Note: the PDK is modified. The flow below ran on ASAP7 with modified .lib files, in which the cells' delays, pin capacitances and power were randomly rescaled. The results are therefore not those of the original ASAP7. The other PDK files (.lef, .gds, wire RC) are unchanged.

File: src/rtl/dest_tag_pipeline_if.sv
`default_nettype none
// ============================================================================
// Module      : dest_tag_pipeline_if
// Description : ID-side inputs and EX/MEM/WB tag outputs exchanged between the
//               decode stage, the destination-tag pipeline and the hazard unit.
// Revision    : 1.0 - initial release
// ============================================================================
interface dest_tag_pipeline_if #(
    parameter int REG_ADDR_W = 5,
    parameter int CNT_W      = 16
);
    // ID-stage instruction attributes and pipeline control
    logic [REG_ADDR_W-1:0]      id_destination;
    logic                       id_rf_enable;
    logic                       id_load_instruction;
    logic                       nop_signal;
    logic                       flush;
    logic                       hold;

    // Stage tags presented to the hazard/forwarding unit
    logic [REG_ADDR_W-1:0]      ex_destination;
    logic [REG_ADDR_W-1:0]      mem_destination;
    logic [REG_ADDR_W-1:0]      wb_destination;
    logic                       ex_rf_enable;
    logic                       mem_rf_enable;
    logic                       wb_rf_enable;
    logic                       ex_load_instruction;
    logic                       mem_load_instruction;
    logic [(2**REG_ADDR_W)-1:0] pending_mask;
    logic [CNT_W-1:0]           bubble_count;
    logic [CNT_W-1:0]           hold_count;

    modport master (
        output id_destination, id_rf_enable, id_load_instruction,
        output nop_signal, flush, hold,
        input  ex_destination, mem_destination, wb_destination,
        input  ex_rf_enable, mem_rf_enable, wb_rf_enable,
        input  ex_load_instruction, mem_load_instruction,
        input  pending_mask, bubble_count, hold_count
    );

    modport slave (
        input  id_destination, id_rf_enable, id_load_instruction,
        input  nop_signal, flush, hold,
        output ex_destination, mem_destination, wb_destination,
        output ex_rf_enable, mem_rf_enable, wb_rf_enable,
        output ex_load_instruction, mem_load_instruction,
        output pending_mask, bubble_count, hold_count
    );
endinterface
`default_nettype wire

File: src/rtl/dest_tag_pipeline.sv
`default_nettype none
// ============================================================================
// Module      : dest_tag_pipeline
// Description : Carries destination tag, write enable and load flag through
//               EX/MEM/WB with bubble/hold control, a pending-write scoreboard
//               and saturating bubble/hold counters.
// Revision    : 1.0 - initial release
// ============================================================================
module dest_tag_pipeline #(
    parameter int REG_ADDR_W = 5,
    parameter int CNT_W      = 16
) (
    input  wire logic           clk,
    input  wire logic           reset,
    dest_tag_pipeline_if.slave  bus
);
    localparam int c_NUM_REGS = 2 ** REG_ADDR_W;

    logic [REG_ADDR_W-1:0] ex_dest_q,  ex_dest_d;
    logic                  ex_rf_q,    ex_rf_d;
    logic                  ex_ld_q,    ex_ld_d;
    logic [REG_ADDR_W-1:0] mem_dest_q, mem_dest_d;
    logic                  mem_rf_q,   mem_rf_d;
    logic                  mem_ld_q,   mem_ld_d;
    logic [REG_ADDR_W-1:0] wb_dest_q,  wb_dest_d;
    logic                  wb_rf_q,    wb_rf_d;
    logic [CNT_W-1:0]      bubble_cnt_q, bubble_cnt_d;
    logic [CNT_W-1:0]      hold_cnt_q,   hold_cnt_d;

    logic                  w_bubble;
    logic                  w_id_nonzero;
    logic                  w_id_rf;
    logic                  w_id_ld;
    logic [c_NUM_REGS-1:0] w_pending;

    assign w_bubble     = bus.flush | bus.nop_signal;
    assign w_id_nonzero = |bus.id_destination;
    // Writes to r0 are discarded, so they never create a hazard or load stall
    assign w_id_rf      = bus.id_rf_enable & w_id_nonzero;
    assign w_id_ld      = bus.id_load_instruction & w_id_rf;

    always_comb begin
        ex_dest_d    = ex_dest_q;
        ex_rf_d      = ex_rf_q;
        ex_ld_d      = ex_ld_q;
        mem_dest_d   = mem_dest_q;
        mem_rf_d     = mem_rf_q;
        mem_ld_d     = mem_ld_q;
        wb_dest_d    = wb_dest_q;
        wb_rf_d      = wb_rf_q;
        bubble_cnt_d = bubble_cnt_q;
        hold_cnt_d   = hold_cnt_q;

        if (bus.hold) begin
            if (!(&hold_cnt_q)) begin
                hold_cnt_d = hold_cnt_q + CNT_W'(1);
            end
        end else begin
            wb_dest_d  = mem_dest_q;
            wb_rf_d    = mem_rf_q;
            mem_dest_d = ex_dest_q;
            mem_rf_d   = ex_rf_q;
            mem_ld_d   = ex_ld_q;
            if (w_bubble) begin
                ex_dest_d = '0;
                ex_rf_d   = 1'b0;
                ex_ld_d   = 1'b0;
                if (!(&bubble_cnt_q)) begin
                    bubble_cnt_d = bubble_cnt_q + CNT_W'(1);
                end
            end else begin
                ex_dest_d = bus.id_destination;
                ex_rf_d   = w_id_rf;
                ex_ld_d   = w_id_ld;
            end
        end
    end

    always_ff @(posedge clk) begin
        if (reset) begin
            ex_dest_q    <= '0;
            ex_rf_q      <= 1'b0;
            ex_ld_q      <= 1'b0;
            mem_dest_q   <= '0;
            mem_rf_q     <= 1'b0;
            mem_ld_q     <= 1'b0;
            wb_dest_q    <= '0;
            wb_rf_q      <= 1'b0;
            bubble_cnt_q <= '0;
            hold_cnt_q   <= '0;
        end else begin
            ex_dest_q    <= ex_dest_d;
            ex_rf_q      <= ex_rf_d;
            ex_ld_q      <= ex_ld_d;
            mem_dest_q   <= mem_dest_d;
            mem_rf_q     <= mem_rf_d;
            mem_ld_q     <= mem_ld_d;
            wb_dest_q    <= wb_dest_d;
            wb_rf_q      <= wb_rf_d;
            bubble_cnt_q <= bubble_cnt_d;
            hold_cnt_q   <= hold_cnt_d;
        end
    end

    for (genvar gi = 0; gi < c_NUM_REGS; gi++) begin : g_pending
        if (gi == 0) begin : g_r0
            assign w_pending[gi] = 1'b0;
        end else begin : g_rn
            assign w_pending[gi] =
                (ex_rf_q  && (ex_dest_q  == REG_ADDR_W'(gi))) ||
                (mem_rf_q && (mem_dest_q == REG_ADDR_W'(gi))) ||
                (wb_rf_q  && (wb_dest_q  == REG_ADDR_W'(gi)));
        end
    end

    assign bus.ex_destination       = ex_dest_q;
    assign bus.mem_destination      = mem_dest_q;
    assign bus.wb_destination       = wb_dest_q;
    assign bus.ex_rf_enable         = ex_rf_q;
    assign bus.mem_rf_enable        = mem_rf_q;
    assign bus.wb_rf_enable         = wb_rf_q;
    assign bus.ex_load_instruction  = ex_ld_q;
    assign bus.mem_load_instruction = mem_ld_q;
    assign bus.pending_mask         = w_pending;
    assign bus.bubble_count         = bubble_cnt_q;
    assign bus.hold_count           = hold_cnt_q;

endmodule
`default_nettype wire

File: src/flat_wrapper.sv
// flat-port wrapper written by rule: the top's interface ports become plain ports
module dest_tag_pipeline_flat 
#(
    parameter int REG_ADDR_W = 5,
    parameter int CNT_W      = 16
)
  (clk, reset, bus_id_destination, bus_id_rf_enable, bus_id_load_instruction, bus_nop_signal, bus_flush, bus_hold, bus_ex_destination, bus_mem_destination, bus_wb_destination, bus_ex_rf_enable, bus_mem_rf_enable, bus_wb_rf_enable, bus_ex_load_instruction, bus_mem_load_instruction, bus_pending_mask, bus_bubble_count, bus_hold_count);
  dest_tag_pipeline_if #(.REG_ADDR_W(REG_ADDR_W), .CNT_W(CNT_W)) bus_i ();
  input  wire logic clk;
  input  wire logic reset;
  input wire logic [$bits(bus_i.id_destination)-1:0] bus_id_destination;
  input wire logic [$bits(bus_i.id_rf_enable)-1:0] bus_id_rf_enable;
  input wire logic [$bits(bus_i.id_load_instruction)-1:0] bus_id_load_instruction;
  input wire logic [$bits(bus_i.nop_signal)-1:0] bus_nop_signal;
  input wire logic [$bits(bus_i.flush)-1:0] bus_flush;
  input wire logic [$bits(bus_i.hold)-1:0] bus_hold;
  output wire logic [$bits(bus_i.ex_destination)-1:0] bus_ex_destination;
  output wire logic [$bits(bus_i.mem_destination)-1:0] bus_mem_destination;
  output wire logic [$bits(bus_i.wb_destination)-1:0] bus_wb_destination;
  output wire logic [$bits(bus_i.ex_rf_enable)-1:0] bus_ex_rf_enable;
  output wire logic [$bits(bus_i.mem_rf_enable)-1:0] bus_mem_rf_enable;
  output wire logic [$bits(bus_i.wb_rf_enable)-1:0] bus_wb_rf_enable;
  output wire logic [$bits(bus_i.ex_load_instruction)-1:0] bus_ex_load_instruction;
  output wire logic [$bits(bus_i.mem_load_instruction)-1:0] bus_mem_load_instruction;
  output wire logic [$bits(bus_i.pending_mask)-1:0] bus_pending_mask;
  output wire logic [$bits(bus_i.bubble_count)-1:0] bus_bubble_count;
  output wire logic [$bits(bus_i.hold_count)-1:0] bus_hold_count;
  assign bus_i.id_destination = bus_id_destination;
  assign bus_i.id_rf_enable = bus_id_rf_enable;
  assign bus_i.id_load_instruction = bus_id_load_instruction;
  assign bus_i.nop_signal = bus_nop_signal;
  assign bus_i.flush = bus_flush;
  assign bus_i.hold = bus_hold;
  assign bus_ex_destination = bus_i.ex_destination;
  assign bus_mem_destination = bus_i.mem_destination;
  assign bus_wb_destination = bus_i.wb_destination;
  assign bus_ex_rf_enable = bus_i.ex_rf_enable;
  assign bus_mem_rf_enable = bus_i.mem_rf_enable;
  assign bus_wb_rf_enable = bus_i.wb_rf_enable;
  assign bus_ex_load_instruction = bus_i.ex_load_instruction;
  assign bus_mem_load_instruction = bus_i.mem_load_instruction;
  assign bus_pending_mask = bus_i.pending_mask;
  assign bus_bubble_count = bus_i.bubble_count;
  assign bus_hold_count = bus_i.hold_count;
  dest_tag_pipeline #(.REG_ADDR_W(REG_ADDR_W), .CNT_W(CNT_W)) u_core (.clk(clk), .reset(reset), .bus(bus_i));
endmodule
File: config.mk
export PLATFORM = asap7
export DESIGN_NAME = dest_tag_pipeline_flat
export DESIGN_NICKNAME = d
export VERILOG_FILES = /design/src/rtl/dest_tag_pipeline_if.sv /design/src/rtl/dest_tag_pipeline.sv /design/src/flat_wrapper.sv
export SDC_FILE = /design/constraint.sdc
export NUM_CORES = 1
export LEC_CHECK = 0
export ABC_AREA = 1
export BUFFER_PORTS_ARGS = -buffer_cell BUFx2_ASAP7_75t_R
export CAP_MARGIN = 30
export CORE_ASPECT_RATIO = 1.75
export CORE_UTILIZATION = 51
export CORNER = TC
export CTS_CLUSTER_SIZE = 24
export DETAILED_ROUTE_END_ITERATION = 16
export PLACE_DENSITY = 0.77
export RECOVER_POWER = 50
export SETUP_SLACK_MARGIN = 10.0
export SYNTH_ARGS = -nofsm -noshare
export SYNTH_HDL_FRONTEND = slang
export SYNTH_SLANG_ARGS = --single-unit
export TC_NLDM_LIB_FILES = /design/modified/asap7sc7p5t_AO_RVT_TT_nldm_211120.lib /design/modified/asap7sc7p5t_INVBUF_RVT_TT_nldm_220122.lib /design/modified/asap7sc7p5t_OA_RVT_TT_nldm_211120.lib /design/modified/asap7sc7p5t_SIMPLE_RVT_TT_nldm_211120.lib /design/modified/asap7sc7p5t_SEQ_RVT_TT_nldm_220123.lib
File: constraint.sdc
# times in ps, capacitances in fF
create_clock -name clk -period 410 [get_ports clk]
set_clock_uncertainty 15 [all_clocks]
set_input_delay 123 -clock clk [delete_from_list [all_inputs] [get_ports clk]]
set_output_delay 123 -clock clk [all_outputs]
set_load 1 [all_outputs]
File: asap7_excerpts/config.mk
# From asap7/config.mk (excerpt)
# A value set with ?= is a default, which the design's own settings replace.
export DONT_USE_CELLS          = *x1p*_ASAP7* *xp*_ASAP7*
export DONT_USE_CELLS          += SDF* ICG*
export IO_PLACER_H             ?= M4
export IO_PLACER_V             ?= M5
export PLACE_DENSITY ?= 0.60
export MIN_ROUTING_LAYER       ?= M2
export MIN_CLK_ROUTING_LAYER   ?= M4
export MAX_ROUTING_LAYER       ?= M7
File: asap7_excerpts/tech.lef
# From asap7/lef/asap7_tech_1x_201209.lef (excerpt)
LAYER M1
  TYPE ROUTING ;
  DIRECTION VERTICAL ;
  PITCH 0.036 ;
  WIDTH 0.018 ;
END M1
LAYER M2
  TYPE ROUTING ;
  DIRECTION HORIZONTAL ;
  WIDTH 0.018 ;
  PITCH 0.045 0.036 ;
END M2
LAYER M3
  TYPE ROUTING ;
  DIRECTION VERTICAL ;
  PITCH 0.036 ;
  WIDTH 0.018 ;
END M3
LAYER M4
  TYPE ROUTING ;
  DIRECTION HORIZONTAL ;
  PITCH 0.048 ;
  WIDTH 0.024 ;
END M4
LAYER M5
  TYPE ROUTING ;
  DIRECTION VERTICAL ;
  PITCH 0.048 ;
  WIDTH 0.024 ;
END M5
LAYER M6
  TYPE ROUTING ;
  DIRECTION HORIZONTAL ;
  PITCH 0.064 ;
  WIDTH 0.032 ;
END M6
LAYER M7
  TYPE ROUTING ;
  DIRECTION VERTICAL ;
  PITCH 0.064 ;
  WIDTH 0.032 ;
  TYPE ROUTING ;
  DIRECTION VERTICAL ;
END M7
# From asap7/lef/asap7sc7p5t_28_R_1x_220121a.lef (excerpt)
SITE asap7sc7p5t
  CLASS CORE ;
  SIZE 0.054 BY 0.270 ;
END asap7sc7p5t
File: asap7_excerpts/setRC.tcl
# From asap7/setRC.tcl (excerpt)
# Resistance in kohm and capacitance in fF, per um of wire. Final timing uses extracted values instead.
set_layer_rc -layer M2 -resistance 4.62311E-02 -capacitance 1.84542E-01
set_layer_rc -layer M3 -resistance 3.63251E-02 -capacitance 1.53955E-01
set_layer_rc -layer M4 -resistance 2.03083E-02 -capacitance 1.89434E-01
set_layer_rc -layer M5 -resistance 1.93005E-02 -capacitance 1.71593E-01
set_layer_rc -layer M6 -resistance 1.18619E-02 -capacitance 1.76146E-01
set_layer_rc -layer M7 -resistance 1.25311E-02 -capacitance 1.47030E-01
set_wire_rc -signal -resistance 3.23151E-02 -capacitance 1.73323E-01
set_wire_rc -clock -resistance 5.13971E-02 -capacitance 1.44549E-01
File: asap7_excerpts/modified/cells.lib
/* modified .lib: these are not the original PDK's values */
/* Excerpt of the modified library that the flow read. Cells: for some kinds of gate, the type with
   the most total area after synthesis (run 1). It also covers part of the worst setup path after
   synthesis (run 1). Some of that path's arcs have their delay table, with only the index points
   near the path's slews and loads. Where several tables fit an arc's edges, the slowest sets its
   delay; tables that set no delay on this path are left out. Further tables are examples, with
   their first few index points only. Units and nominal conditions, the same in each file, are given
   once. Other cells, attributes and tables are omitted. */
/* /design/modified/asap7sc7p5t_AO_RVT_TT_nldm_211120.lib (modified) */
library (asap7sc7p5t_AO_RVT_TT_nldm_211120) {
  delay_model : table_lookup;
  capacitive_load_unit (1,ff);
  leakage_power_unit : "1pW";
  time_unit : "1ps";
  voltage_unit : "1V";
  nom_voltage : 0.7;
  lu_table_template (delay_template_7x7_x1) {
    variable_1 : input_net_transition;
    variable_2 : total_output_net_capacitance;
  }
  cell (AO221x1_ASAP7_75t_R) {
    area : 0.1458;
    pin (Y) {
      direction : output;
      function : "(A1 * A2) + (B1 * B2) + (C)";
      timing () {
        related_pin : "C";
        timing_sense : positive_unate;
        timing_type : combinational;
        when : "(A1 * !A2 * B1 * !B2)";
        cell_fall (delay_template_7x7_x1) {
          index_1 ("10, 20, 40");
          index_2 ("0.72, 1.44, 2.88");
          values ( \
            "39.1352, 43.7417, 51.3629", \
            "42.2804, 46.908, 54.5174", \
            "48.3466, 52.9696, 60.609" \
          );
        }
      }
    }
    pin (A1) {
      direction : input;
      capacitance : 0.651236;
    }
    pin (A2) {
      direction : input;
      capacitance : 0.603896;
    }
    pin (B1) {
      direction : input;
      capacitance : 0.714614;
    }
    pin (B2) {
      direction : input;
      capacitance : 0.669237;
    }
    pin (C) {
      direction : input;
      capacitance : 0.664688;
    }
  }
  cell (AOI21x1_ASAP7_75t_R) {
    area : 0.11664;
    leakage_power () {
      value : 219.639;
    }
    pin (Y) {
      direction : output;
      function : "(!A1 * !B) + (!A2 * !B)";
    }
    pin (A1) {
      direction : input;
      capacitance : 1.53528;
    }
    pin (A2) {
      direction : input;
      capacitance : 1.32934;
    }
    pin (B) {
      direction : input;
      capacitance : 1.56543;
    }
  }
}
/* /design/modified/asap7sc7p5t_INVBUF_RVT_TT_nldm_220122.lib (modified) */
library (asap7sc7p5t_INVBUF_RVT_TT_nldm_211120) {
  lu_table_template (delay_template_7x7_x1) {
    variable_1 : input_net_transition;
    variable_2 : total_output_net_capacitance;
  }
  cell (BUFx2_ASAP7_75t_R) {
    area : 0.0729;
    leakage_power () {
      value : 251.024;
    }
    pin (Y) {
      direction : output;
      function : "A";
      timing () {
        related_pin : "A";
        timing_sense : positive_unate;
        timing_type : combinational;
        cell_rise (delay_template_7x7_x1) {
          index_1 ("20, 40");
          index_2 ("2.88, 5.76, 11.52, 23.04");
          values ( \
            "41.3343, 51.0869, 69.7246, 106.785", \
            "50.2848, 60.1391, 78.8566, 115.822" \
          );
        }
      }
    }
    pin (A) {
      direction : input;
      capacitance : 0.65182;
    }
  }
  cell (INVx1_ASAP7_75t_R) {
    area : 0.04374;
    leakage_power () {
      value : 108.457;
    }
    pin (Y) {
      direction : output;
      function : "!A";
      timing () {
        related_pin : "A";
        timing_sense : negative_unate;
        timing_type : combinational;
        cell_rise (delay_template_7x7_x1) {
          index_1 ("20, 40, 80, 160");
          index_2 ("0.72, 1.44");
          values ( \
            "12.2888, 16.1847", \
            "16.6313, 21.9405", \
            "22.3488, 29.8107", \
            "30.2791, 40.603" \
          );
        }
      }
    }
    pin (A) {
      direction : input;
      capacitance : 0.638526;
    }
  }
}
/* /design/modified/asap7sc7p5t_OA_RVT_TT_nldm_211120.lib (modified) */
library (asap7sc7p5t_OA_RVT_TT_nldm_211120) {
  lu_table_template (delay_template_7x7_x1) {
    variable_1 : input_net_transition;
    variable_2 : total_output_net_capacitance;
  }
  cell (OA21x2_ASAP7_75t_R) {
    area : 0.10206;
    leakage_power () {
      value : 211.608;
    }
    pin (Y) {
      direction : output;
      function : "(A1 * B) + (A2 * B)";
      timing () {
        related_pin : "A1";
        timing_sense : positive_unate;
        timing_type : combinational;
        cell_rise (delay_template_7x7_x1) {
          index_1 ("5, 10, 20");
          index_2 ("1.44, 2.88, 5.76");
          values ( \
            "29.8696, 35.092, 44.1565", \
            "32.0233, 37.2422, 46.2954", \
            "36.711, 41.8507, 50.9198" \
          );
        }
      }
    }
    pin (A1) {
      direction : input;
      capacitance : 0.549137;
    }
    pin (A2) {
      direction : input;
      capacitance : 0.579042;
    }
    pin (B) {
      direction : input;
      capacitance : 0.566927;
    }
  }
}
/* /design/modified/asap7sc7p5t_SIMPLE_RVT_TT_nldm_211120.lib (modified) */
library (asap7sc7p5t_SIMPLE_RVT_TT_nldm_211120) {
  lu_table_template (delay_template_7x7_x1) {
    variable_1 : input_net_transition;
    variable_2 : total_output_net_capacitance;
  }
  power_lut_template (power_template_7x7_x1) {
    variable_1 : input_transition_time;
    variable_2 : total_output_net_capacitance;
  }
  cell (AND3x1_ASAP7_75t_R) {
    area : 0.08748;
    pin (Y) {
      direction : output;
      function : "(A * B * C)";
      timing () {
        related_pin : "B";
        timing_sense : positive_unate;
        timing_type : combinational;
        cell_fall (delay_template_7x7_x1) {
          index_1 ("20, 40, 80, 160");
          index_2 ("0.72, 1.44");
          values ( \
            "24.3027, 27.5994", \
            "30.586, 34.0038", \
            "39.1443, 42.7517", \
            "50.4348, 54.4563" \
          );
        }
      }
    }
    pin (A) {
      direction : input;
      capacitance : 0.796169;
    }
    pin (B) {
      direction : input;
      capacitance : 0.74657;
    }
    pin (C) {
      direction : input;
      capacitance : 0.745591;
    }
  }
  cell (AND5x1_ASAP7_75t_R) {
    area : 0.11664;
    leakage_power () {
      value : 194.954;
    }
    pin (Y) {
      direction : output;
      function : "(A * B * C * D * E)";
      internal_power () {
        related_pin : "E";
        rise_power (power_template_7x7_x1) {
          index_1 ("5, 10");
          index_2 ("5.76, 11.52");
          values ( \
            "0.156113, 0.159882", \
            "0.15377, 0.157567" \
          );
        }
      }
    }
    pin (A) {
      direction : input;
      capacitance : 0.695863;
    }
    pin (B) {
      direction : input;
      capacitance : 0.631344;
    }
    pin (C) {
      direction : input;
      capacitance : 0.630091;
    }
    pin (D) {
      direction : input;
      capacitance : 0.632034;
    }
    pin (E) {
      direction : input;
      capacitance : 0.681782;
    }
  }
  cell (NAND2x1_ASAP7_75t_R) {
    area : 0.08748;
    leakage_power () {
      value : 159.662;
    }
    pin (Y) {
      direction : output;
      function : "(!A) + (!B)";
      timing () {
        related_pin : "A";
        timing_sense : negative_unate;
        timing_type : combinational;
        cell_rise (delay_template_7x7_x1) {
          index_1 ("5, 10");
          index_2 ("0.72, 1.44, 2.88");
          values ( \
            "13.1789, 16.9435, 24.286", \
            "15.3575, 19.2456, 26.5636" \
          );
        }
      }
    }
    pin (A) {
      direction : input;
      capacitance : 0.940674;
    }
    pin (B) {
      direction : input;
      capacitance : 0.940814;
    }
  }
  cell (NOR2x1_ASAP7_75t_R) {
    area : 0.08748;
    leakage_power () {
      value : 141.148;
    }
    pin (Y) {
      direction : output;
      function : "(!A * !B)";
      timing () {
        related_pin : "B";
        timing_sense : negative_unate;
        timing_type : combinational;
        cell_fall (delay_template_7x7_x1) {
          index_1 ("40, 80");
          index_2 ("5.76, 11.52");
          values ( \
            "43.3086, 65.5314", \
            "57.9561, 82.9629" \
          );
        }
      }
      internal_power () {
        related_pin : "B";
        rise_power (power_template_7x7_x1) {
          index_1 ("5, 10");
          index_2 ("0.72, 1.44, 2.88");
          values ( \
            "0.31019, 0.316269, 0.320638", \
            "0.300356, 0.30971, 0.312305" \
          );
        }
      }
    }
    pin (A) {
      direction : input;
      capacitance : 1.05143;
    }
    pin (B) {
      direction : input;
      capacitance : 1.06804;
    }
  }
  cell (OR3x1_ASAP7_75t_R) {
    area : 0.08748;
    leakage_power () {
      value : 158.058;
    }
    pin (Y) {
      direction : output;
      function : "(A) + (B) + (C)";
      timing () {
        related_pin : "A";
        timing_sense : positive_unate;
        timing_type : combinational;
        cell_rise (delay_template_7x7_x1) {
          index_1 ("5, 10");
          index_2 ("0.72, 1.44");
          values ( \
            "15.6995, 19.3107", \
            "17.6769, 21.2812" \
          );
        }
      }
    }
    pin (A) {
      direction : input;
      capacitance : 0.573764;
    }
    pin (B) {
      direction : input;
      capacitance : 0.53647;
    }
    pin (C) {
      direction : input;
      capacitance : 0.536748;
    }
  }
  cell (TIELOx1_ASAP7_75t_R) {
    area : 0.04374;
    leakage_power () {
      value : 1.92048;
    }
    pin (L) {
      direction : output;
      function : "0";
    }
  }
  cell (XOR2x2_ASAP7_75t_R) {
    area : 0.16038;
    leakage_power () {
      value : 583.88;
    }
    pin (Y) {
      direction : output;
      function : "(A * !B) + (!A * B)";
      timing () {
        related_pin : "A";
        timing_sense : positive_unate;
        timing_type : combinational;
        when : "!B";
        cell_rise (delay_template_7x7_x1) {
          index_1 ("5, 10, 20");
          index_2 ("1.44, 2.88");
          values ( \
            "38.5235, 45.0569", \
            "40.5409, 47.0699", \
            "44.2816, 50.7801" \
          );
        }
      }
    }
    pin (A) {
      direction : input;
      capacitance : 1.03134;
    }
    pin (B) {
      direction : input;
      capacitance : 1.08867;
    }
  }
}
/* /design/modified/asap7sc7p5t_SEQ_RVT_TT_nldm_220123.lib (modified) */
library (asap7sc7p5t_SEQ_RVT_TT_nldm_220123) {
  lu_table_template (delay_template_7x7) {
    variable_1 : input_net_transition;
    variable_2 : total_output_net_capacitance;
  }
  power_lut_template (passive_power_template_7x1) {
    variable_1 : input_transition_time;
  }
  cell (DFFHQNx1_ASAP7_75t_R) {
    area : 0.2916;
    leakage_power () {
      value : 484.745;
    }
    pin (QN) {
      direction : output;
      function : "IQN";
      timing () {
        related_pin : "CLK";
        timing_sense : non_unate;
        timing_type : rising_edge;
        cell_fall (delay_template_7x7) {
          index_1 ("5, 10");
          index_2 ("2.88, 5.76");
          values ( \
            "77.8073, 94.21", \
            "80.1017, 96.5049" \
          );
        }
      }
    }
    pin (CLK) {
      direction : input;
      capacitance : 0.697862;
      internal_power () {
        when : "(!D * !QN)";
        fall_power (passive_power_template_7x1) {
          index_1 ("5, 10, 20");
          values ( \
            "0.677128, 0.673078, 0.666117" \
          );
        }
      }
    }
    pin (D) {
      direction : input;
      capacitance : 0.821468;
    }
    ff (IQN,IQNN) {
      clocked_on : "CLK";
      next_state : "!D";
    }
  }
}
(results with the modified .lib)
* Use of the excerpt's cells after synthesis (run 1)
** Instances and area
- DFFHQNx1 :: count 52, total area 15.163 um^2
- NOR2x1 :: count 67, total area 5.861 um^2
- AND5x1 :: count 45, total area 5.249 um^2
- NAND2x1 :: count 40, total area 3.499 um^2
- OA21x2 :: count 32, total area 3.266 um^2
- INVx1 :: count 64, total area 2.799 um^2
- OR3x1 :: count 30, total area 2.624 um^2
- AND3x1 :: count 28, total area 2.449 um^2
- BUFx2 :: count 32, total area 2.333 um^2
- AOI21x1 :: count 16, total area 1.866 um^2
- XOR2x2 :: count 2, total area 0.321 um^2
- AO221x1 :: count 2, total area 0.292 um^2
- TIELOx1 :: count 1, total area 0.044 um^2
- types not in the excerpt (15) :: count 113, total area 12.991 um^2
- all cells :: count 524, total area 58.757 um^2

* Worst setup path after synthesis (run 1), arc by arc
No wires, ideal clock.
** Launch
- Path kind :: register to output
- Clock arrival at the launching flip-flop :: 0.0 ps
** Arc by arc
- DFFHQNx1 :: arc CLK -> QN, edges rise -> fall, input slew 0.0 ps, fanout 8, load capacitance 5.34 fF, cell delay 89.5 ps
- INVx1 :: arc A -> Y, edges fall -> rise, input slew 66.7 ps, fanout 2, load capacitance 1.30 fF, cell delay 25.9 ps
- BUFx2 :: arc A -> Y, edges rise -> rise, input slew 29.9 ps, fanout 10, load capacitance 7.20 fF, cell delay 60.3 ps
- NOR2x1 :: arc B -> Y, edges rise -> fall, input slew 57.3 ps, fanout 8, load capacitance 6.34 fF, cell delay 52.0 ps
- AND3x1 :: arc B -> Y, edges fall -> fall, input slew 71.4 ps, fanout 1, load capacitance 0.66 fF, cell delay 37.0 ps
- AO221x1 :: arc C -> Y, edges fall -> fall, input slew 12.0 ps, fanout 1, load capacitance 1.00 fF, cell delay 41.6 ps
** End of the path
- Arrival time :: 306.3 ps
- Data required time :: 272.0 ps
- Setup slack :: -34.3 ps

(results with the modified .lib)
==> results list, run 1 <==
- For this run, the number of Yosys warnings is 1.
- Critical path capture point type: output pin
* Share of layout cells above drive strength 1: 54.19%
- Worst-Skew Late Latency: 110 ps
- At the end of routability-driven placement, the weighted congestion stood at 0.6460.
- Commonest cells post-synth: 67 x NOR2x1, 64 x INVx1, 52 x DFFHQNx1
- The die covers 163.8 um2.
* Synthesized flop and latch total: 52
* CP Buf/Inv Count: 1
- On the critical path, the stage with the largest delay is an instance of DFFHQNx2.
* TritonCTS clock tree: built
* Result of the run: finished, violations left
* Worst setup slack after placement: -26.21 ps
- Fmax: 1811 MHz
- The final number of hold-violating endpoints is 0.
- Post-Synthesis Cells: 524
- At the worst endpoint, the required time is 272 ps.
- Worst voltage drop across the vdd grid: 2.364 mV
* Layout net count: 762
- Family of cells with the greatest summed delay on the critical path: simple AND/OR/NAND/NOR gates
* Number of distinct library cells after synthesis: 28
- Summing every instance area after synthesis gives 58.76 um2.
* Delay of the slowest cell on the worst path: 124 ps
* Deepest level of the CTS H-tree: 2
- Fraction of post-synthesis cell area in the top cell type by area: 25.81%
- In the synthesized netlist the dominant register cell turns out to be DFFHQNx1.
* Total clock buffers created by CTS: 5
- The share of the Yosys chip area taken by registers is 25.81%.
* Critical path launch point type: flip-flop
- The first detailed-routing pass ran for 6 iterations.
- Number of diodes: 0
* Number of global-route vias before repair: 5605
- The floorplan has 52 rows.
* Total area of multi-input combinational cells: 40.08 um2
- Along the worst path, the maximum fanout reaches 7.
- Synthesized netlist net count: 536
- Max-slew violation count: 0
- Fill cells: 484
- The first global-routing pass estimated 2.651 mm of wire.
- The final reports fail on negative setup slack.
- At the pin with the least slew margin, the transition time is 111.5 ps.
- Largest net degree at the start of global routing: 20
- Boundary pin count: 96
* Type of the tightest min-delay check: in2reg
- After clock tree synthesis, the clock-pin slew on the worst setup and hold paths is 59 ps.
- The number of hold buffers added after CTS was 0.
- The count of cells in the finished layout, fillers not included, comes to 855.
- Final worst path period share: 134.7%
- Share of synthesized registers carrying an async set or reset: 0%
* Worst hold margin: 35.68 ps
- Die Height: 16.20 um
- The design draws 417.0 uW.
* Max-cap viol count: 0
* Vias: 6015
* Aggregate global-route resource usage: 12.70%
- Area occupied by registers: 15.29 um2
* Post-DP HPWL: 1.162 mm
- Leading cell types by total area after synthesis: DFFHQNx1 26%, NOR2x1 10%, AND5x1 8.9%
- Area delta synth->final: 48.41%
- Die width: 10.11 um
- For this configuration, the core starts out at a cell density of 52.01%.
- Port buffering added 94 buffers.
- Number of DRC markers after the initial detailed-route iteration: 206
* Start-to-end type of the worst setup path: reg2out
* Via density per instance: 7.035
- Yosys instantiated no cell more often than NOR2x1.
- Clock Sinks: 52
* Total gr overflow: 0
- DFFHQNx1 takes more of the synthesized area than any other cell.
- Worst path setup slack after routing: -142.1 ps
- Setup violations remaining at the end of the flow were counted as 63.
- For the worst setup path, the data arrival time is 414 ps.
- Setup repair after global routing could not meet its margin everywhere.
- Power per Cell Area: 4782 nW/um2
- Core outline area: 113.0 um2
- Dpl cells: 736
- Worst-case headroom to the max-slew limit: 65.14%
- Routed wirelength normalized by instance count: 2.262 um
- For this design the static power due to leakage is 0.1956 uW.
- The worst path in the final design needs a cycle of 552.1 ps, including I/O delays and setup.
* Cell-by-cell listing of the critical path: NOR2x2 > AND2x4 > AND3x1 > OR3x1 > BUFx3
- Averaged over all synthesized cells, the footprint is 0.1121 um2.
* Clock Root Buffer: BUFx4
- For this block, the routed nets add up to 1.934 mm of wire.
- In this run the remaining antenna-violating nets after routing total 0.
- Maximum count of clock buffers along a single path: 2
- DRC: 0
[layout by cell type, fill, tap and decap left out, drive strengths merged]
cell    netlist  final
AND2         17     17
AND3         28     28
AND4         29     29
AND5         45     45
AO21          4      4
AO221         2      2
AOI21        16     16
BUF          39    255
DFFHQN       52     52
INV          66     71
NAND2        48     49
NAND3         7      7
NOR2         74     79
NOR3          7      7
OA21         32     32
OA211         4      4
OAI21        19     19
OR2           1      1
OR3          30     30
OR5           1      1
TIELO         1      1
XOR2          2      2
[area by class of cell]
cell class / count / area share [%]
Sequential cell: 52 / 17.54
Tie cell: 1 / 0.05016
Clock inverter: 1 / 0.1338
Tap cell: 104 / 3.478
Clock buffer: 7 / 0.8694
Inverter: 66 / 4.180
Multi-Input combinational cell: 372 / 45.96
Timing Repair Buffer: 248 / 27.37
Timing Repair inverter: 4 / 0.4180
[metal layers]
layer	up-vias	GRT usage, %	routed length, um
M3	543	29.52	1063
M7	-	0.06923	8
M5	6	6.980	144
M2	3029	20.31	495
M4	160	4.227	219
M1	2273	-	-
M6	4	0	2
[metrics by stage]
step,TNS (ps),instance area [um2],utilization [%]
6_report,-5083,87.20,77.19
5_1_grt,-5787,87.20,77.19
4_1_cts,-4912,81.55,72.19
3_5_place_dp,-596.5,71.34,63.15
3_3_place_gp,-496.0,71.34,63.15
2_1_floorplan,0,59.63,-
[sequential cells by signal, summed over array words and instances (netlist names)]
signal and count:
u_core.bus.bubble_count 16, u_core.bus.ex_destination 5, u_core.bus.ex_load_instruction 1, u_core.bus.ex_rf_enable 1, u_core.bus.hold_count 16, u_core.bus.mem_destination 5, u_core.bus.mem_load_instruction 1, u_core.bus.mem_rf_enable 1
u_core.bus.wb_destination 5, u_core.bus.wb_rf_enable 1
[path summary, 6_finish.rpt]
check | from | to | slack (ps) | depth (start not counted)
min | bus_id_load_instruction | u_core.bus.ex_load_instruction | 36 | 3
max | u_core.bus.mem_rf_enable | bus_pending_mask[16] | -142 | 5
max reg2reg | u_core.bus.hold_count[5] | u_core.bus.hold_count[12] | 1 | 9
min reg2reg | u_core.bus.mem_load_instruction | u_core.bus.mem_load_instruction | 81 | 2
[what timing repair did]
action / 4_1_cts / 5_1_grt
endpoints found under the setup margin: 81 / 102
pin swaps: 20 / 31
gates resized for setup: 138 / 60
gates cloned: 10 / 3
setup buffers: 59 / 41
[kinds of logic after synthesis]
logic type             count (synthesis)  share of synthesized area (%)
AO/OA/AOI/OAI                         77                          14.39
other                                  1                        0.07444
AND/OR/NAND/NOR                      287                          49.18
XOR/XNOR                               2                         0.5459
flip-flops                            52                          25.81
buffers and inverters                105                          10.00
[power by group]
| part | switching, uW | internal [uW] | total, uW |
|---|---|---|---|
| combinational | 52.3 | 55.4 | 108 |
| sequential | 7.14 | 181 | 189 |
| clock | 67.0 | 53.7 | 121 |
[worst min-delay path, cell delays in order]
cell and delay, ps:
BUFx2 26, NAND3x1 23, AOI21x1 15
No activity file was read; power rests on OpenSTA's default activity.
==> run 2: changes to the inputs <==
- CELL_PAD_IN_SITES_DETAIL_PLACEMENT: unset -> 1
- CELL_PAD_IN_SITES_GLOBAL_PLACEMENT: unset -> 2
- CORE_UTILIZATION: 51 -> 31
(results with the modified .lib)
==> results list, run 2 (synthesis gave the netlist of run 1 again) <==
- Power per Cell Area: 4743 nW/um2 (-0.82%)
- The top fanout value on the critical path came to 7 (unchanged).
- Setup repair after global routing could not meet its margin everywhere.
- Lkg Pwr: 0.1982 uW (+1.3%)
- The iteration-0 DRC count of the detailed router is 86 (-58%).
- Via density per instance: 6.666 (-5.2%)
- The HPWL reported at the end of detailed placement is 1.304 mm (+12%).
- The die height came to 20.21 um (+25%).
- Leaving out fill and tap cells, the most frequent cell in the layout is BUFx3.
* Fmax: 1808 MHz (-0.18%)
* CP Capture Point: bus_pending_mask[24]
* Critical register-to-register path startpoint: u_core.bus.bubble_count[8]
- The buffer depth of the longest clock path came to 2 (unchanged).
- Clock Sinks: 52 (unchanged)
- The number of top-level pins is 96 (unchanged).
* Arr. time, crit path: 415 ps (about the same)
- Clock Root Buffer: BUFx4
- Final number of setup-violating endpoints: 61 (-3.2%)
- Total gr overflow: 0 (unchanged)
* Worst-Skew Late Latency: 111 ps (about the same)
* Total clock buffers created by CTS: 5 (unchanged)
- The antenna diode count came to 0 (unchanged).
- Antenna-violating nets left: 0 (unchanged)
- Aggregate global-route resource usage: 8.955% (-3.7 points)
* Final critical delay including setup and external delays: 553.1 ps (+0.9810 ps)
- The number of pins with negative max-slew slack in the final report came to 0 (unchanged).
- Total negative setup slack: -5119 ps (-35.62 ps)
- Clock transition at the registers of the reported paths: 58 ps (about the same)
- The area occupied by multi-input gates came to 40.40 um2 (+0.80%).
- Largest net degree at the start of global routing: 20 (unchanged)
- Die area: 250.8 um2 (+53%)
- Critical path depth: 5 (unchanged)
* Critical path launch point type: flip-flop
- Most frequent cells in the layout: 181 x BUFx3, 52 x NOR2x1, 45 x AND5x1
* CP Buf/Inv Count: 1 (unchanged)
- Worst hold margin: 31.61 ps (-4.062 ps)
- Worst voltage drop across the vdd grid: 2.034 mV (-14%)
- Placer's final routability congestion estimate: 0.5151 (-20%)
- The data required time at the worst endpoint was 272 ps (about the same).
* Layout net count: 766 (+0.52%)
* Worst Setup SP: u_core.bus.mem_rf_enable
- Core outline area: 187.6 um2 (+66%)
* Hold_buf cts: 0 (unchanged)
* Max-cap viol count: 0 (unchanged)
* Register-to-register setup slack: 3 ps (+2 ps)
* Cell-by-cell listing of the critical path: NOR2x2 > AND2x4 > AND3x1 > OR3x1 > BUFx3
- Area occupied by registers: 15.31 um2 (about the same)
- TritonCTS built the clock tree.
* Final worst path period share: 134.9% (+0.24 points)
- Relative to the synthesized area, the layout overhead comes to 51.04%.
* Post-route cell area: 88.75 um2 (+1.8%)
- Violations in the final reports: negative setup slack
- Cell depth of the worst flop-to-flop path: 8 (-1)
- Row Count: 67 (+29%)
- Fill cells: 1314 (+170%)
- Placed cell area: 72.77 um2 (+2.0%)
* Slowest stage cell, crit path: DFFHQNx2
- The first-pass GRT wire length came to 2.865 mm (+8.1%).
* Worst path setup slack after routing: -143.1 ps (-0.9810 ps)
- The overall die width was 12.41 um (+23%).
- Critical path capture point type: output pin
- Deepest level of the CTS H-tree: 2 (unchanged)
- Final wirelength: 1.978 mm (+2.3%)
* Delay of the slowest cell on the worst path: 123 ps (about the same)
- The final routed DRC violation total is 0 (unchanged).
* Number of global-route vias before repair: 5738 (+2.4%)
- Routed wirelength normalized by instance count: 2.230 um (-1.4%)
* Vias: 5913 (-1.7%)
- Broken down by cell family, the worst path's largest delay share belongs to simple AND/OR/NAND/NOR gates.
- The share of layout cells above drive strength 1 came to 55.25% (+1.1 points).
* Initial standard-cell utilization of the core: 31.33% (-21 points)
* Hold violation count in the final report: 0 (unchanged)
* Type of the tightest min-delay check: in2reg
* Result of the run: finished, violations left
* Actual transition at the worst max-transition pin: 151.9 ps (+40.38 ps)
- The setup path with the least slack is of type reg2out.
- In this run the critical register-to-register path is captured at u_core.bus.bubble_count[9].
* Worst-case headroom to the max-slew limit: 52.52% (-13 points)
- Detailed-routing iteration count for the pre-antenna-repair pass: 4 (-2)
* Number of port buffers: 94 (unchanged)
==> run 2: cell types whose count changed in the layout (fill, tap and decap cells not counted), sizes merged <==
cell | previous run | this run
BUF | 255 | 258
INV | 71 | 70
==> run 2: tightest hold or removal path, delay by kind of cell <==
| family | cells | cell delay, ps |
|---|---|---|
| and+or+nand+nor | 1 | 22 |
| AOI/OAI and AO/OA | 1 | 15 |
| buffers and inverters | 1 | 26 |
==> run 2: power by group <==
part | internal, uW | switching (uW)
logic | 55.2 | 52.3
registers | 181 | 7.01
clock network | 61.1 | 63.8
total | 298 | 123
==> run 2: stage by stage <==
step / std cells / util [%] / worst slack, ps / total power (uW)
floorplan: 524 / - / 3.597 / 249.8
global placement: 773 / 38.80 / -23.33 / 274.0
detailed placement: 773 / 38.80 / -28.11 / 274.9
CTS: 845 / 43.97 / -143.6 / 413.2
global route: 887 / 47.32 / -155.2 / 429.7
finish: 887 / 47.32 / -143.1 / 420.9
==> run 2: worst min-delay path by stage <==
stage,endpoint,slack (ps),cells past startpoint,start
4_1_cts,u_core.bus.ex_load_instruction,28,3,bus_id_load_instruction
6_report,u_core.bus.ex_load_instruction,32,3,bus_id_load_instruction
2_1_floorplan,u_core.bus.bubble_count[15],61,1,u_core.bus.bubble_count[15]
3_5_place_dp,u_core.bus.bubble_count[15],66,1,u_core.bus.bubble_count[15]
3_3_place_gp,u_core.bus.bubble_count[15],64,1,u_core.bus.bubble_count[15]
5_1_grt,u_core.bus.ex_load_instruction,26,3,bus_id_load_instruction
==> run 2: what timing repair did <==
action	4_1_cts	5_1_grt
setup endpoints to repair	81	105
cloned	10	3
pin swaps	13	45
setup buffers	57	40
resized for setup	134	77
==> run 2: area by class of cell <==
class,instances,share of cell area (%)
clock buffers,6,0.9364
tie cells,1,0.04929
flip-flops and latches,52,17.25
inverters,66,4.107
repair inverters,4,0.3943
repair buffers,252,27.34
well taps,134,4.403
multi-input cells,372,45.52
==> run 2: per-layer routing <==
layer | track usage (%) | wire [um] | vias up | share of wire, %
M6 | 0 | 0 | 0 | 0
M2 | 15.88 | 632 | 3159 | 32
M5 | 3.608 | 101 | 0 | 5.1
M1 | - | - | 2278 | -
M4 | 2.202 | 152 | 97 | 7.7
M3 | 21.09 | 1091 | 379 | 55
M7 | 0 | 0 | - | 0
==> run 3: changes to the inputs <==
- CELL_PAD_IN_SITES_DETAIL_PLACEMENT: 1 -> unset
- CELL_PAD_IN_SITES_GLOBAL_PLACEMENT: 2 -> unset
- CORE_UTILIZATION: 31 -> 51
- GPL_TIMING_DRIVEN: unset -> 0
(results with the modified .lib)
==> results list, run 3 (synthesis gave the netlist of run 1 again) <==
- Final critical delay including setup and external delays: 573.2 ps (+20.08 ps)
- Cell repeated most along the worst path: BUFx6f
* Cell depth of the worst flop-to-flop path: 8 (unchanged)
- The effective utilization at floorplan came to 52.01% (+21 points).
- The number of top-level pins was 96 (unchanged).
- Slowest stage cell, crit path: DFFHQNx1
* Actual transition at the worst max-transition pin: 119.5 ps (-32.38 ps)
- The all-layer global routing usage came to 12.92% (+4.0 points).
- Hold violation count in the final report: 0 (unchanged)
* Hold EP: u_core.bus.ex_load_instruction
* Die area: 163.8 um2 (-35%)
* Final worst path period share: 139.8% (+4.9 points)
- The area occupied by multi-input gates was 40.52 um2 (+0.29%).
* Clock Sinks: 52 (unchanged)
- The fraction of power spent switching nets was 30.89% (+1.7 points).
- Combinational power share: 27.9% (+2.3 points)
- The filler cell count came to 492 (-63%).
- Antenna-violating nets left: 0 (unchanged)
- The worst setup path is launched from a flip-flop.
- The cell count after placement is 720 (-6.9%).
- The tightest min-delay check is of the in2reg type.
- The length of routed M3 wiring is 1.063 mm (-2.6%).
- Cell-by-cell listing of the critical path: BUFx6f > NOR2x2 > BUFx6f > AND4x1 > OR3x1 > BUFx3
* Placer's final routability congestion estimate: 0.6493 (+26%)
- Leaving out fill and tap cells, the most frequent cell in the layout is BUFx3.
- Layout net count: 754 (-1.6%)
- CP Buf/Inv Count: 3 (+2)
- The achievable clock frequency was 1745 MHz (-3.5%).
- Worst setup slack after placement: -50.72 ps (-22.60 ps)
- Reg-to-Reg End: u_core.bus.bubble_count[15]
- Total gr overflow: 0 (unchanged)
- Worst path setup slack after routing: -163.2 ps (-20.08 ps)
- Area delta synth->final: 51.07% (about the same)
- Core outline area: 113.0 um2 (-40%)
- Most frequent cells in the layout: 159 x BUFx3, 57 x BUFx6f, 54 x NOR2x1
* TritonCTS clock tree: built
- Area occupied by registers: 15.21 um2 (-0.67%)
- Power per Cell Area: 4754 nW/um2 (+0.23%)
- The data arrival time of the worst path is 435 ps (+20 ps).
- The antenna diode count was 0 (unchanged).
* Worst-case headroom to the max-slew limit: 62.64% (+10 points)
- Die Height: 16.20 um (-20%)
- The insertion delay to the later sink of the worst-skew pair is 113 ps (about the same).
- The clock edge transition at the registers on the reported setup and hold paths came to 61 ps (+3 ps).
- Max-slew violation count: 0 (unchanged)
* Power dissipated by switching net loads: 130.4 uW (+5.9%)
- The setup path with the least slack is of type reg2out.
* Unrepaired setup endpoints after global routing: yes
* Row Count: 52 (-22%)
- Final wirelength: 1.926 mm (-2.6%)
* DRT M2 WL: 494 um (-22%)
* DRC: 0 (unchanged)
- Hold_buf cts: 0 (unchanged)
- Number of port buffers: 92 (-2.1%)
- Register-to-register setup slack: -26 ps (-29 ps)
- The worst register-to-register path begins at u_core.bus.bubble_count[0].
- Critical path depth: 6 (+1)
* Final number of setup-violating endpoints: 62 (+1.6%)
- The number of buffers added by the clock tree synthesis step was 5 (unchanged).
- The top fanout value on the critical path came to 7 (unchanged).
- The via count of the first global-routing pass came to 5645 (-1.6%).
- Post-DP HPWL: 1.206 mm (-7.5%)
- The number of H-tree levels came to 2 (unchanged).
- The amount of wire on M4 after detailed routing was 200 um (+32%).
* Global-route wire length before repair: 2.671 mm (-6.8%)
- The overall die width is 10.11 um (-18%).
- STA classifies the critical path endpoint as an output pin.
* Family of cells with the greatest summed delay on the critical path: buffers and inverters
- Hold path depth: 3 (unchanged)
* Violations in the final reports: negative setup slack
- The buffer depth of the longest clock path is 2 (unchanged).
- Proportion of power drawn by the clock network: 28.2% (-1.5 points)
- Detailed-routing iteration count for the pre-antenna-repair pass: 4 (unchanged)
- The maximum single-stage delay on the critical path is 105 ps (-18 ps).
- Largest net degree at the start of global routing: 17 (-15%)
- Startpoint of the worst hold path: bus_id_load_instruction
- The fraction of power consumed by sequential logic was 44.0% (-0.8 points).
* Routed wirelength normalized by instance count: 2.274 um (+2.0%)
- The count of max-cap constraint violations was 0 (unchanged).
* Number of DRC markers after the initial detailed-route iteration: 139 (+62%)
* Worst voltage drop across the vdd grid: 2.180 mV (+7.2%)
- Power Internal: 291.4 uW (-2.1%)
- Critical path data required time: 272 ps (about the same)
* Lkg Pwr: 0.2026 uW (+2.2%)
* Result of the run: finished, violations left
- Total negative setup slack: -5432 ps (-313.6 ps)
- Via density per instance: 7.178 (+7.7%)
- The total number of vias came to 6080 (+2.8%).
* Share of layout cells above drive strength 1: 52.89% (-2.4 points)
- The final cell count without fillers came to 847 (-4.5%).
- The cell sitting at the root of the clock tree is a BUFx4.
## run 3: cell count changes in the layout (fill, tap and decap cells not counted), moves of 2 or more
cell / before / now
DFFHQNx1: 42 / 49
AND5x2: 0 / 6
NOR2x1: 52 / 54
DFFHQNx2: 10 / 3
BUFx6f: 44 / 57
INVx6: 1 / 4
AND5x1: 45 / 39
INVx2: 26 / 22
INVx1: 28 / 36
INVx3: 12 / 4
BUFx3: 181 / 159
INVx4: 3 / 1
BUFx12f: 0 / 4
NOR2x2: 27 / 20
## run 3: per-layer routing
| layer | GRT usage, % | up-vias | part of all wire, % |
|---|---|---|---|
| M7 | 0.9000 | - | 0.93 |
| M6 | 0.1208 | 8 | 0.16 |
| M5 | 7.356 | 8 | 7.6 |
| M4 | 3.569 | 134 | 10 |
| M3 | 30.18 | 531 | 55 |
| M2 | 20.31 | 3147 | 26 |
| M1 | - | 2252 | - |
## run 3: how the worst max path moves through the flow
stage                           endpoint                          start
CTS                 bus_pending_mask[27]        u_core.bus.ex_rf_enable
global placement     bus_pending_mask[9]  u_core.bus.mem_destination[3]
global route        bus_pending_mask[10]        u_core.bus.ex_rf_enable
finish               bus_pending_mask[9]        u_core.bus.ex_rf_enable
detailed placement   bus_pending_mask[9]  u_core.bus.mem_destination[3]
floorplan           bus_pending_mask[20]  u_core.bus.mem_destination[3]
## run 3: worst min-delay path, stage by stage
cell and delay [ps]:
BUFx2 27, NAND3x1 24, AOI21x1 16
## run 3: power by group through the flow
stage / combinational (uW) / sequential, uW / clock, uW
global placement: 73.8 / 193 / 0
floorplan: 57.0 / 193 / 0
finish: 118 / 186 / 119
detailed placement: 74.5 / 193 / 0
CTS: 108 / 185 / 119
global route: 119 / 186 / 123
## run 3: timing repair
action,CTS,global route
gates cloned,12,0
setup buffers,67,40
setup endpoints to repair,91,102
gates resized for setup,189,69
pin swaps,14,63
## run 3: layout make-up
cell class                      count  share of cell area, %
Timing Repair inverter              1                0.09855
Clock inverter                      2                 0.2464
Multi-Input combinational cell    367                  45.65
Buffer                             39                  5.683
Timing Repair Buffer              209                  22.88
Tap cell                          104                  3.417
Tie cell                            1                0.04928
Inverter                           66                  4.106
Sequential cell                    52                  17.13
Clock buffer                        6                 0.7392
## run 3: per-stage QoR
| step | hold slack, ps | total power [uW] | util, % | cell area, um2 |
|---|---|---|---|---|
| after floorplan | 61.47 | 249.8 | - | 59.63 |
| after global placement | 63.36 | 266.9 | 61.41 | 69.37 |
| after detailed placement | 64.30 | 267.7 | 61.41 | 69.37 |
| after CTS | 28.11 | 412.2 | 72.74 | 82.17 |
| after global routing | 31.43 | 428.7 | 78.58 | 88.76 |
| final | 33.80 | 422.0 | 78.58 | 88.76 |
